**config.mk**
```make
export PLATFORM = asap7
export DESIGN_NAME = inst_fetch_flat
export DESIGN_NICKNAME = d
export VERILOG_FILES = /design/src/rtl/inst_fetch_if.sv /design/src/rtl/inst_fetch.sv /design/src/flat_wrapper.sv
export SDC_FILE = /design/constraint.sdc
export NUM_CORES = 1
export LEC_CHECK = 0
export BUFFER_PORTS_ARGS = -buffer_cell BUFx3_ASAP7_75t_R
export CELL_PAD_IN_SITES_DETAIL_PLACEMENT = 0
export CELL_PAD_IN_SITES_GLOBAL_PLACEMENT = 1
export CORE_AREA = 1 1 9.5 18.1
export CORNER = WC
export DETAILED_ROUTE_END_ITERATION = 10
export DIE_AREA = 0 0 10.5 19.1
export PLACE_DENSITY_LB_ADDON = 0.1
export SLEW_MARGIN = 20
export SYNTH_ARGS = -nofsm -noshare
export SYNTH_HDL_FRONTEND = slang
export SYNTH_SLANG_ARGS = --single-unit
export TNS_END_PERCENT = 1
```
**constraint.sdc**
```tcl
# times in ps, capacitances in fF
create_clock -name CLK -period 825 [get_ports CLK]
set_input_delay 123.75 -clock CLK [delete_from_list [all_inputs] [get_ports CLK]]
set_output_delay 123.75 -clock CLK [all_outputs]
set_load 1 [all_outputs]
```
**src/rtl/inst_fetch_if.sv**
```systemverilog
// Instruction ROM bus between the fetch unit (master) and a synchronous ROM (slave).
//   rom_en   : read enable, driven by the fetch unit
//   rom_addr : 12-bit instruction index, driven by the fetch unit
//   rom_data : 9-bit read data, valid the cycle after rom_en
interface inst_fetch_if;
  logic       rom_en;
  logic [11:0] rom_addr;
  logic [8:0]  rom_data;

  modport master (output rom_en, output rom_addr, input rom_data);
  modport slave  (input rom_en, input rom_addr, output rom_data);
endinterface

```
**src/rtl/inst_fetch.sv**
```systemverilog
// Two-phase instruction fetch/sequencer.
// Ports:
//   CLK, Reset           : clock, synchronous active-high reset
//   start, start_addr    : begin a program at start_addr (from IDLE or DONE)
//   stall                : hold the current instruction in its execute phase
//   branch_en/rel/val    : branch at the end of execute (absolute or signed offset)
//   halt_req             : stop after the current instruction
//   rom                  : instruction ROM bus (master side)
//   PC                   : {index, phase}, phase 0 = fetch, 1 = execute
//   inst_out, inst_valid : current instruction and its validity
//   running, done        : state is RUN / DONE
//   instr_count          : saturating retired-instruction counter
module inst_fetch (
  input  logic                CLK,
  input  logic                Reset,
  input  logic                start,
  input  logic [11:0]         start_addr,
  input  logic                stall,
  input  logic                branch_en,
  input  logic                branch_rel,
  input  logic [11:0]         branch_val,
  input  logic                halt_req,
  inst_fetch_if.master        rom,
  output logic [12:0]         PC,
  output logic [8:0]          inst_out,
  output logic                inst_valid,
  output logic                running,
  output logic                done,
  output logic [15:0]         instr_count
);

  localparam int unsigned IDX_W  = 12;
  localparam int unsigned PC_W   = 13;
  localparam int unsigned INST_W = 9;
  localparam int unsigned CNT_W  = 16;

  typedef enum logic [1:0] {S_IDLE, S_RUN, S_DONE} state_e;

  state_e              state_q, state_d;
  logic [PC_W-1:0]     pc_q, pc_d;
  logic [INST_W-1:0]   hold_q, hold_d;
  logic [CNT_W-1:0]    cnt_q, cnt_d;

  logic [IDX_W-1:0]    idx;
  logic                exec_ph;
  logic [IDX_W-1:0]    next_idx;

  assign idx     = pc_q[PC_W-1:1];
  assign exec_ph = pc_q[0];

  // Target index on a non-halting retire; 12-bit adds wrap mod 4096.
  always_comb begin
    next_idx = idx + IDX_W'(1);
    if (branch_en) begin
      next_idx = branch_rel ? (idx + branch_val) : branch_val;
    end
  end

  // State register.
  always_ff @(posedge CLK) begin
    if (Reset) begin
      state_q <= S_IDLE;
      pc_q    <= '0;
      hold_q  <= '0;
      cnt_q   <= '0;
    end else begin
      state_q <= state_d;
      pc_q    <= pc_d;
      hold_q  <= hold_d;
      cnt_q   <= cnt_d;
    end
  end

  // Next-state and ROM request logic.
  always_comb begin
    state_d      = state_q;
    pc_d         = pc_q;
    hold_d       = hold_q;
    cnt_d        = cnt_q;
    rom.rom_en   = 1'b0;
    rom.rom_addr = '0;
    unique case (state_q)
      S_RUN: begin
        if (!exec_ph) begin
          hold_d = rom.rom_data;
          pc_d   = pc_q + PC_W'(1);
        end else if (!stall) begin
          if (cnt_q != '1) cnt_d = cnt_q + CNT_W'(1);
          if (halt_req) begin
            state_d = S_DONE;
            pc_d    = {idx, 1'b0};
          end else begin
            rom.rom_en   = 1'b1;
            rom.rom_addr = next_idx;
            pc_d         = {next_idx, 1'b0};
          end
        end
      end
      default: begin
        // IDLE and DONE accept start identically.
        if (start) begin
          rom.rom_en   = 1'b1;
          rom.rom_addr = start_addr;
          pc_d         = {start_addr, 1'b0};
          cnt_d        = '0;
          state_d      = S_RUN;
        end
      end
    endcase
  end

  // Fetch phase forwards ROM data directly; otherwise show the held instruction.
  assign inst_out    = (state_q == S_RUN && !exec_ph) ? rom.rom_data : hold_q;
  assign PC          = pc_q;
  assign inst_valid  = (state_q == S_RUN);
  assign running     = (state_q == S_RUN);
  assign done        = (state_q == S_DONE);
  assign instr_count = cnt_q;

endmodule
```
**src/flat_wrapper.sv**
```systemverilog
// flat-port wrapper written by rule: the top's interface ports become plain ports
module inst_fetch_flat 
  (CLK, Reset, start, start_addr, stall, branch_en, branch_rel, branch_val, halt_req, PC, inst_out, inst_valid, running, done, instr_count, rom_rom_en, rom_rom_addr, rom_rom_data);
  inst_fetch_if rom_i ();
  input  logic CLK;
  input  logic Reset;
  input  logic start;
  input  logic [11:0] start_addr;
  input  logic stall;
  input  logic branch_en;
  input  logic branch_rel;
  input  logic [11:0] branch_val;
  input  logic halt_req;
  output logic [12:0] PC;
  output logic [8:0] inst_out;
  output logic inst_valid;
  output logic running;
  output logic done;
  output logic [15:0] instr_count;
  output wire logic [$bits(rom_i.rom_en)-1:0] rom_rom_en;
  output wire logic [$bits(rom_i.rom_addr)-1:0] rom_rom_addr;
  input wire logic [$bits(rom_i.rom_data)-1:0] rom_rom_data;
  assign rom_rom_en = rom_i.rom_en;
  assign rom_rom_addr = rom_i.rom_addr;
  assign rom_i.rom_data = rom_rom_data;
  inst_fetch u_core (.CLK(CLK), .Reset(Reset), .start(start), .start_addr(start_addr), .stall(stall), .branch_en(branch_en), .branch_rel(branch_rel), .branch_val(branch_val), .halt_req(halt_req), .rom(rom_i), .PC(PC), .inst_out(inst_out), .inst_valid(inst_valid), .running(running), .done(done), .instr_count(instr_count));
endmodule
```
Word level (Yosys, flattened, before mapping):

Index checks and enable logic that the tools add are counted.

* equality and inequality tests: 9
* div/mod/pow operators: 0
* shift operators: 0
* reductions and logical operators: 7
* multiplexer cells: 28
* bitwise gates (word level): 1
* $mul: 0
* order comparisons: 0
* add/sub/neg operators: 4

Operator list (count)
* 12-bit 2-to-1 mux: 7
* 16-bit 2-to-1 mux: 5
* 13-bit 2-to-1 mux: 5
* 16-bit by 1-bit adder with 16-bit output (second input constant): 1
* 16-bit inequality test (second input constant): 1
* 13-bit by 1-bit adder with 13-bit output (second input constant): 1
* 12-bit by 1-bit adder with 12-bit output (second input constant): 1
* 12-bit adder: 1
* 2-bit 2-to-1 mux: 5
* 9-bit 2-to-1 mux: 1
* 4-bit AND reduction: 2
* 3-bit inequality test (second input constant): 2
* 1-bit 2-to-1 mux: 5
* 2-bit by 1-bit inequality test with 1-bit output (second input constant): 2
* 2-bit inequality test (second input constant): 2
* 3-bit AND reduction: 1
* 2-bit by 1-bit == test with 1-bit output (second input constant): 1
* 2-bit == test (second input constant): 1
* 2-bit AND reduction: 1
* 2-bit nonzero test: 1
* 1-bit logical AND: 1
* 1-bit zero test: 1
* 1-bit inverter: 1

* output and inout port bits: 54
* flip-flop bits (word level): 40
* bits in writable memories: 0
* memories: 0
* word-level logic and storage cells: 54
* bits in read-only memories: 0
* latch bits: 0
* input bits: 40

Logic depth before layout (Yosys ltp):

Gate-level depths: netlist (run 1).

* depth after elaboration: 7
* mapped depth: 13
* depth with buffers taken out: 11

Worst setup path after synthesis (run 1):

Ideal clock, no wire load.

* path kind: flip-flop to output port
* from: reg u_core.pc_q[1] (netlist: u_core.PC[1])
* to: out rom_rom_addr[6]
* buffers on the path: 2
* arrival: 617.7 ps
* setup slack: 83.5 ps
* data required time: 701.2 ps
* stages on the path, launching flop included: 14
* cell sequence: DFFHQNx1 BUFx2 INVx1 AND2x2 FAx1 MAJx2 OR4x1 AO21x1 XNOR2x2 AND2x2 XNOR2x2 OA211x2 AO32x1 BUFx2

* cells in the longest elaborated chain, start to end: 7

Ends and longest elaborated chain
* from (decl): RTL line inst_fetch.sv:40 `logic [PC_W-1:0] pc_q, pc_d;`
* from (signal assigned): RTL line inst_fetch.sv:68 `pc_q <= pc_d;`
* 12-bit adder: RTL line inst_fetch.sv:55 `next_idx = branch_rel ? (idx + branch_val) : branch_val;`
* 12-bit 2-to-1 mux: RTL line inst_fetch.sv:55
* 12-bit 2-to-1 mux (*): RTL line inst_fetch.sv:54 `if (branch_en) begin`
* 12-bit 2-to-1 mux (*): RTL line inst_fetch.sv:89 `if (halt_req) begin`
* 12-bit 2-to-1 mux (*): RTL line inst_fetch.sv:87 `end else if (!stall) begin`
* 12-bit 2-to-1 mux (*): RTL line inst_fetch.sv:84 `if (!exec_ph) begin`
* 12-bit 2-to-1 mux (*): RTL line inst_fetch.sv:82 `unique case (state_q)`
* to (decl): RTL line flat_wrapper.sv:21 `output wire logic [$bits(rom_i.rom_addr)-1:0] rom_rom_addr;`

Every way passes the cells marked *; elsewhere a longest branch is shown, timed or not.

Worst setup path in the final report (run 1):

Same ends and word-level chain as after synthesis.

==> flow_metrics.py, run 1 <==
metrics = {
    "run": {
        "cap_violations": 0,
    },
    "synthesis": {
        "syn_nets": 465,
        "synth_top_area_share_pct": 24.3,
        "synth_seq_cells": 40,
        "synthTopCellsByCount": "INVx1, DFFHQNx1, AND2x2",
        "ys.warnings.count": 1,
        "postSynthAreaPerCell_sq_um": 0.113,
        "async_reset_ff_share_pct": 0,
        "synthCells": 424,
        "synth-main-ff-cell": "DFFHQNx1",
        "synth_cell_types": 32,
        "synth_area_leader_cell": "DFFHQNx1",
        "ys_seq_area_share_pct": 24.3,
        "synth_area_leaders": "DFFHQNx1, AND2x2, OA21x2",
        "yosys.cell_count.top_type": "INVx1",
        "synthesis.area_sq_um": 47.9,
    },
    "critical_path": {
        "path_class": "register to output port",
        "crit_arrival_ps": 686,
        "start_kind": "register",
        "worstRegToRegCells": 9,
        "end_kind": "output port",
        "worstPathRequired_ps": 701,
        "reg2reg_slack_ps": 94,
        "r2r_start": "u_core.instr_count[0]",
        "crit_fanout": 4,
        "worst_r2r_endpoint": "u_core.instr_count[1]",
    },
    "timing": {
        "timing.setup.tns_ps": 0,
        "layout_min_cycle_time_ps": 809,
        "hold_viol": 0,
        "setup-violations-final": 0,
        "layout_worst_path_cycle_share_pct": 98.1,
        "rsz0062_at_grt": "true",
        "tightest_slew_ps": 230,
        "clock_skew_ps": 5.65,
        "fmax_mhz": 1240,
        "relSlewSlack_pct": 28.1,
        "timing.final.max_slew_violations": 0,
    },
    "power": {
        "switching_share_pct": 28.8,
        "p_leak_nw": 775,
        "powerDensity_mw_per_mm2": 2160,
        "p_total_uw": 128,
        "p_switching_uw": 36.9,
        "internal_power_uw": 90.7,
        "vdd_drop_max_v": 0.000880,
        "seq_power_share_pct": 38.8,
        "power_frac_clock_pct": 26.1,
        "combPwrFrac_pct": 35.0,
    },
    "placed_design": {
        "dpl.hpwl_um": 941,
        "dp_cells": 616,
        "place_area_sq_um": 57.8,
        "place.gp.congestion": 0.526,
        "io_buffers": 93,
    },
    "layout": {
        "finalNonFillerCells": 632,
        "diodes": 0,
        "utilization_pct": 41.5,
        "final_cell_area_sq_um": 59.4,
        "synthToLayoutAreaGrowth_pct": 24.0,
        "drive_above_1_share_pct": 46.0,
        "layout.nets": 546,
    },
    "drt": {
        "num_vias": 3963,
        "drt_pass1_iterations": 4,
        "routedWlPerCell_um": 1.91,
        "drtIter0Drc": 63,
        "wl_m2_um": 485,
        "via_per_inst": 6.27,
        "drcViolationCount": 0,
        "drt_wl_total_um": 1210,
        "dr_wl_m3_um": 609,
        "m4_length_um": 85,
        "ant_nets": 0,
    },
    "global_route": {
        "grt_pass1_vias": 3812,
        "grt_first_pass_wirelength_um": 1900,
        "track_usage_pct": 7.39,
        "grt_max_degree": 19,
        "grt.overflow.total": 0,
    },
    "hold_path": {
        "whs_path_depth": 2,
        "hold_path.class": "input port to register",
        "hold_end": "u_core.instr_count[2]",
        "holdCritStartpoint": "Reset",
    },
    "floorplanning": {
        "boundaryPins": 94,
        "coreArea_sq_um": 143,
        "die_y_um": 19.1,
        "start_util_pct": 33.4,
        "dieArea_sq_um": 201,
        "placementRows": 63,
        "die_x_um": 10.5,
    },
    "cts": {
        "clock_sinks": 40,
        "clock_latency_ps": 82,
        "htreeDepth": 2,
        "cts_tree": "built",
        "cts_buffers": 5,
        "cts.clk_slew.worst_paths_ps": 38,
        "cts.path.max_buffers": 2,
        "cts_hold_buf": 0,
        "root_buffer": "BUFx4",
    },
    "status": {
        "outcome": "finished clean",
    },
}
-- layout by cell type, fill, tap and decap left out, drive strengths merged, types with 13 or more instances in the layout --
cell type / Yosys / final
AO21: 36 / 36
AOI21: 15 / 15
AND2: 37 / 37
BUF: 36 / 118
NAND2: 32 / 32
OR3: 19 / 19
INV: 55 / 55
AO32: 13 / 13
OA21: 31 / 31
XNOR2: 19 / 19
OR4: 13 / 13
DFFHQN: 40 / 40
-- state kept, by name, summed over array words and instances (netlist names) --
signal,flops
u_core.state_q,2
u_core.instr_count,16
u_core.hold_q,9
u_core.PC,13
-- worst max-delay path, stage by stage, from the launching register on --
cell      delay, ps
DFFHQNx1         92
INVx2            25
AND2x2           36
FAx1             33
MAJx2            54
OR4x1            64
AO21x1           43
XNOR2x2          46
AND2x2           29
XNOR2x2          51
OA211x2          51
AO32x1           48
BUFx3            30
-- power groups by stage --
stage	clock network (mW)	logic [mW]	registers [mW]
2_1_floorplan	0	0.0334	0.0511
3_3_place_gp	0	0.0448	0.0517
3_5_place_dp	0	0.0449	0.0517
4_1_cts	0.0343	0.0451	0.0498
5_1_grt	0.0358	0.0475	0.0500
6_report	0.0335	0.0449	0.0498
-- metrics by stage --
step / worst slack [ps] / hold WS, ps
floorplan: 83.5 / 87.9
CTS: 1.48 / 83.1
finish: 15.6 / 83.5
detailed placement: 68.0 / 91.9
global route: -6.96 / 81.7
global placement: 69.8 / 94.0
-- repair_timing --
| item | CTS | global route |
|---|---|---|
| resized for setup | 0 | 2 |
| setup endpoints to repair | 0 | 2 |
| setup buffers | 0 | 8 |
-- worst max-delay path by stage --
| stage | start | end | cells past startpoint |
|---|---|---|---|
| finish | u_core.PC[1] | rom_rom_addr[6] | 12 |
| global route | u_core.PC[1] | rom_rom_addr[6] | 12 |
| CTS | u_core.PC[1] | rom_rom_addr[6] | 12 |
| detailed placement | branch_val[0] | rom_rom_addr[6] | 12 |
| global placement | branch_val[0] | rom_rom_addr[6] | 12 |
| floorplan | u_core.PC[1] | rom_rom_addr[6] | 13 |
-- per-layer routing --
layer  track usage, %  part of all wire, %  vias to the layer above
M7                  0                    0                        -
M6                  0                    0                        0
M5               1.59                  2.4                        0
M4               2.36                  7.0                       38
M3               15.7                   50                      185
M2               16.0                   40                     2128
M1                  -                    -                     1612
-- logic make-up after synthesis --
kind of cell	count (synthesis)	share of synthesized area, %
flip-flops	40	24.3
XOR/XNOR	22	7.36
buffers and inverters	91	10.7
adder cells (fa/ha/maj)	7	2.07
AND/OR/NAND/NOR	132	25.1
AO/OA/AOI/OAI	132	30.4
-- cell type report --
cell class / count / area [sq um]
clock buffers: 8 / 1.04
fillers: 838 / 83.9
inverters: 55 / 2.42
multi-input cells: 293 / 31.1
flip-flops and latches: 40 / 11.7
well taps: 126 / 3.67
repair buffers: 110 / 9.52
No activity file was read; power rests on OpenSTA's default activity.
==> run 2: changes to the inputs <==
--- a/config.mk
+++ b/config.mk
@@ -10,6 +10,7 @@
 export CELL_PAD_IN_SITES_GLOBAL_PLACEMENT = 1
 export CORE_AREA = 1 1 9.5 18.1
 export CORNER = WC
+export CTS_BUF_LIST = BUFx4_ASAP7_75t_R
 export DETAILED_ROUTE_END_ITERATION = 10
 export DIE_AREA = 0 0 10.5 19.1
 export PLACE_DENSITY_LB_ADDON = 0.1
==> flow_metrics.py, run 2 (synthesized netlist as in run 1, its figures left out) <==
metrics = {
    "status": {
        "outcome": "finished clean",
    },
    "global_route": {
        "grt_max_degree": 19,
        "grt_pass1_vias": 3807,
        "grt_first_pass_wirelength_um": 1900,
        "grt.overflow.total": 0,
        "track_usage_pct": 7.40,
    },
    "power": {
        "switching_share_pct": 30.9,
        "combPwrFrac_pct": 37.6,
        "internal_power_uw": 81.8,
        "p_total_uw": 120,
        "powerDensity_mw_per_mm2": 2020,
        "vdd_drop_max_v": 0.000744,
        "power_frac_clock_pct": 20.7,
        "p_switching_uw": 37.0,
        "seq_power_share_pct": 41.7,
        "p_leak_nw": 767,
    },
    "placed_design": {
        "dpl.hpwl_um": 941,
        "place.gp.congestion": 0.526,
        "dp_cells": 616,
        "io_buffers": 93,
    },
    "cts": {
        "htreeDepth": 2,
        "clock_sinks": 40,
        "cts.path.max_buffers": 2,
        "root_buffer": "BUFx4",
        "cts.clk_slew.worst_paths_ps": 38,
        "cts_hold_buf": 0,
        "cts_buffers": 5,
        "clock_latency_ps": 82,
        "cts_tree": "built",
    },
    "timing": {
        "timing.final.max_slew_violations": 0,
        "hold_viol": 0,
        "tightest_slew_ps": 229,
        "layout_worst_path_cycle_share_pct": 98.1,
        "setup-violations-final": 0,
        "rsz0062_at_grt": "true",
        "clock_skew_ps": 5.78,
        "layout_min_cycle_time_ps": 809,
        "relSlewSlack_pct": 28.3,
        "fmax_mhz": 1240,
    },
    "drt": {
        "routedWlPerCell_um": 1.92,
        "drtIter0Drc": 61,
        "m4_length_um": 82,
        "drcViolationCount": 0,
        "drt_wl_total_um": 1210,
        "drt_pass1_iterations": 2,
        "ant_nets": 0,
        "via_per_inst": 6.29,
        "dr_wl_m3_um": 608,
        "num_vias": 3975,
        "wl_m2_um": 491,
    },
    "floorplanning": {
        "die_y_um": 19.1,
        "placementRows": 63,
        "dieArea_sq_um": 201,
        "die_x_um": 10.5,
        "coreArea_sq_um": 143,
        "start_util_pct": 33.4,
        "boundaryPins": 94,
    },
    "layout": {
        "fillerInstances": 836,
        "finalNonFillerCells": 632,
        "largest_reg_flops": 16,
        "layout.nets": 546,
        "layout_common_cells": "BUFx3, INVx1, DFFHQNx1, AND2x2, AO21x1",
        "drive_above_1_share_pct": 46.0,
        "layout_commonest_cell": "BUFx3",
        "synthToLayoutAreaGrowth_pct": 23.3,
        "diodes": 0,
    },
    "critical_path": {
        "end_kind": "output port",
        "worstPathRequired_ps": 701,
        "slowest_stage": "DFFHQNx1",
        "cp_slowest_stage_delay_ps": 93,
        "path_class": "register to output port",
        "crit_fanout": 4,
        "start_kind": "register",
        "crit_arrival_ps": 686,
        "cp_cell_sequence": "INVx2 -> AND2x2 -> FAx1 -> MAJx2 -> OR4x1 -> AO21x1 -> XNOR2x2 -> AND2x2 -> XNOR2x2 -> OA211x2 -> AO32x1 -> BUFx3",
        "cp_num_buf_inv": 2,
        "cp_top_family": "compound AO/OA/AOI/OAI gates",
    },
    "run": {
        "cap_violations": 0,
    },
    "hold_path": {
        "hold_path.class": "input port to register",
    },
}
[run 2: cell types whose count changed in the layout (fill, tap and decap cells not counted)]
cell,delta
INVx2,+3
BUFx10,-2
BUFx4f,-1
[run 2: through the flow]
| step | hold slack, ps | util (%) | setup TNS [ps] | worst slack (ps) | area, sq um |
|---|---|---|---|---|---|
| after floorplan | 87.9 | - | 0 | 83.5 | 47.9 |
| after global placement | 94.0 | 40.1 | 0 | 69.8 | 57.4 |
| after detailed placement | 91.9 | 40.3 | 0 | 68.0 | 57.8 |
| after CTS | 82.7 | 40.8 | 0 | 1.51 | 58.5 |
| after global routing | 81.6 | 41.2 | -8.17 | -6.54 | 59.1 |
| final | 83.2 | 41.2 | 0 | 15.6 | 59.1 |
[run 2: what timing repair did]
action,CTS,global route
setup endpoints to repair,0,2
hold endpoints to repair,0,0
gates resized for setup,0,2
setup buffers,0,8
[run 2: worst reg2reg max path, stage by stage, from the launching register on]
cell and delay [ps]:
DFFHQNx1 104, OR3x1 68, OR4x1 86, OR3x1 79, OR5x1 110, OR4x1 88, AND2x2 62, NAND2x1 67
OR3x1 48, AOI21x1 14
[run 2: final timing paths]
path | from | end | slack [ps] | cells after the start
worst max-delay path | u_core.PC[1] | rom_rom_addr[6] | 16 | 12
worst min-delay path | Reset | u_core.instr_count[2] | 83 | 2
worst max register to register | u_core.instr_count[0] | u_core.instr_count[1] | 94 | 9
worst min register to register | u_core.instr_count[15] | u_core.instr_count[15] | 93 | 1
[run 2: routing by layer]
metal	vias to the layer above	track usage, %	share of wire, %
M4	38	2.36	6.8
M7	-	0	0
M1	1612	-	-
M3	182	15.7	50
M2	2143	16.1	40
M6	0	0	0
M5	0	1.65	2.5
[run 2: cell type report]
cell class                      instances  area (sq um)  area share, %
Clock buffer                            5         0.510          0.864
Clock inverter                          3         0.175          0.296
Inverter                               55          2.42           4.10
Multi-Input combinational cell        293          31.1           52.7
Sequential cell                        40          11.7           19.7
Tap cell                              126          3.67           6.22
Timing Repair Buffer                  110          9.52           16.1
[run 2: power groups by stage]
stage / Combinational (mW) / Sequential [mW] / Clock, mW
floorplan: 0.0334 / 0.0511 / 0
global route: 0.0475 / 0.0499 / 0.0270
detailed placement: 0.0449 / 0.0517 / 0
CTS: 0.0451 / 0.0498 / 0.0255
global placement: 0.0448 / 0.0517 / 0
finish: 0.0449 / 0.0498 / 0.0248
==> run 3: changes to the inputs <==
--- a/config.mk
+++ b/config.mk
@@ -8,11 +8,11 @@
 export BUFFER_PORTS_ARGS = -buffer_cell BUFx3_ASAP7_75t_R
 export CELL_PAD_IN_SITES_DETAIL_PLACEMENT = 0
 export CELL_PAD_IN_SITES_GLOBAL_PLACEMENT = 1
-export CORE_AREA = 1 1 9.5 18.1
+export CORE_AREA = 1 1 10.2 19.5
 export CORNER = WC
 export CTS_BUF_LIST = BUFx4_ASAP7_75t_R
 export DETAILED_ROUTE_END_ITERATION = 10
-export DIE_AREA = 0 0 10.5 19.1
+export DIE_AREA = 0 0 11.2 20.5
 export PLACE_DENSITY_LB_ADDON = 0.1
 export SLEW_MARGIN = 20
 export SYNTH_ARGS = -nofsm -noshare
==> flow_metrics.py, run 3 (synthesized netlist as in run 1, its figures left out) <==
metrics = {
    "status": {
        "outcome": "finished clean",
    },
    "critical_path": {
        "cp-startpoint": "u_core.PC[1]",
        "path_class": "register to output port",
        "crit_fanout": 4,
        "reg2reg_slack_ps": 95,
        "endpoint": "rom_rom_addr[6]",
        "worst_r2r_endpoint": "u_core.instr_count[9]",
        "start_kind": "register",
        "end_kind": "output port",
        "crit_arrival_ps": 679,
        "worstPathRequired_ps": 701,
        "r2r_start": "u_core.instr_count[0]",
        "worstRegToRegCells": 9,
    },
    "floorplanning": {
        "dieArea_sq_um": 230,
        "die_y_um": 20.5,
        "die_x_um": 11.2,
        "placementRows": 68,
        "boundaryPins": 94,
        "coreArea_sq_um": 168,
        "start_util_pct": 28.6,
    },
    "hold_path": {
        "hold_path.class": "input port to register",
        "whs_path_depth": 3,
    },
    "cts": {
        "clock_latency_ps": 83,
        "cts.clk_slew.worst_paths_ps": 41,
        "cts_buffers": 5,
        "cts.path.max_buffers": 2,
        "cts_tree": "built",
        "htreeDepth": 2,
        "root_buffer": "BUFx4",
        "clock_sinks": 40,
    },
    "timing": {
        "setup-violations-final": 0,
        "clock_skew_ps": 5.64,
        "timing.final.max_slew_violations": 0,
        "layout_worst_path_cycle_share_pct": 97.3,
        "relSlewSlack_pct": 27.0,
        "hold_viol": 0,
        "tightest_slew_ps": 233,
        "layout_min_cycle_time_ps": 803,
        "fmax_mhz": 1250,
    },
    "drt": {
        "via_per_inst": 6.18,
        "routedWlPerCell_um": 1.96,
        "drt_pass1_iterations": 3,
        "m4_length_um": 83,
        "ant_nets": 0,
        "num_vias": 3964,
        "dr_wl_m3_um": 618,
        "drt_wl_total_um": 1260,
        "drcViolationCount": 0,
        "drtIter0Drc": 100,
        "wl_m2_um": 524,
    },
    "layout": {
        "utilization_pct": 35.4,
        "final_cell_area_sq_um": 59.3,
        "largest_reg_flops": 16,
        "layout.nets": 545,
        "synthToLayoutAreaGrowth_pct": 23.7,
        "drive_above_1_share_pct": 45.9,
        "diodes": 0,
        "layout_common_cells": "BUFx3, INVx1, DFFHQNx1, AND2x2, AO21x1",
        "layout_commonest_cell": "BUFx3",
    },
    "power": {
        "switching_share_pct": 31.7,
        "p_switching_uw": 38.3,
        "vdd_drop_max_v": 0.000733,
        "p_leak_nw": 765,
        "powerDensity_mw_per_mm2": 2040,
        "power_frac_clock_pct": 21.9,
        "seq_power_share_pct": 41.1,
        "combPwrFrac_pct": 37.1,
        "internal_power_uw": 82.0,
    },
    "global_route": {
        "grt_max_degree": 25,
        "grt.overflow.total": 0,
        "grt_pass1_vias": 3738,
        "grt_first_pass_wirelength_um": 1910,
        "track_usage_pct": 6.60,
    },
    "placed_design": {
        "dpl.hpwl_um": 965,
        "place_area_sq_um": 57.8,
        "io_buffers": 93,
        "place.gp.congestion": 0.506,
    },
    "run": {
        "cap_violations": 0,
    },
}
==> run 3: critical path, stage by stage, from the launching register on <==
cell,delay (ps)
DFFHQNx1,93
INVx2,24
AND2x2,36
FAx1,31
MAJx2,53
OR4x1,61
AO21x1,42
XNOR2x2,44
AND2x2,29
XNOR2x2,51
OA211x2,51
AO32x1,48
BUFx3,30
==> run 3: power groups by stage <==
| stage | combinational (mW) | sequential [mW] | clock, mW |
|---|---|---|---|
| 3_3_place_gp | 0.0450 | 0.0517 | 0 |
| 6_report | 0.0449 | 0.0497 | 0.0265 |
| 5_1_grt | 0.0474 | 0.0499 | 0.0285 |
| 3_5_place_dp | 0.0448 | 0.0517 | 0 |
| 4_1_cts | 0.0450 | 0.0498 | 0.0273 |
| 2_1_floorplan | 0.0334 | 0.0511 | 0 |
==> run 3: routing by layer <==
layer / share of wire [%] / GRT usage (%) / vias to the layer above
M1: - / - / 1610
M7: 0 / 0 / -
M2: 42 / 15.0 / 2158
M5: 2.4 / 1.47 / 0
M6: 0 / 0 / 0
M4: 6.6 / 1.97 / 35
M3: 49 / 13.5 / 161
==> run 3: per-stage QoR <==
stage               instances  worst slack [ps]  power [mW]  setup TNS [ps]  hold WS, ps
global route              641             -1.69       0.126           -1.69         82.0
CTS                       633             0.293       0.122               0         81.5
floorplan                 424              83.5      0.0845               0         87.9
detailed placement        624              68.1      0.0964               0         93.5
finish                    641              22.3       0.121               0         83.5
global placement          624              68.6      0.0967               0         94.4
==> run 3: worst min path at each step <==
stage | to | start | slack [ps]
after floorplan | u_core.instr_count[15] | u_core.instr_count[15] | 88
after CTS | u_core.state_q[0] | halt_req | 81
after global placement | u_core.instr_count[15] | u_core.instr_count[15] | 94
after global routing | u_core.state_q[0] | halt_req | 82
final | u_core.state_q[0] | halt_req | 83
after detailed placement | u_core.instr_count[15] | u_core.instr_count[15] | 93
==> run 3: final cells by class <==
class / instances / area, sq um
fillers: 910 / 108
multi-input cells: 293 / 31.1
flip-flops and latches: 40 / 11.7
repair buffers: 109 / 9.37
well taps: 136 / 3.97
inverters: 55 / 2.42
clock buffers: 5 / 0.510
clock inverters: 3 / 0.219
==> run 3: timing repair <==
action,4_1_cts,5_1_grt
setup endpoints to repair,1,2
endpoints found under the hold margin,0,0
hold buffers,0,0
setup buffers,1,6
resized for setup,0,2
pin swaps,1,5
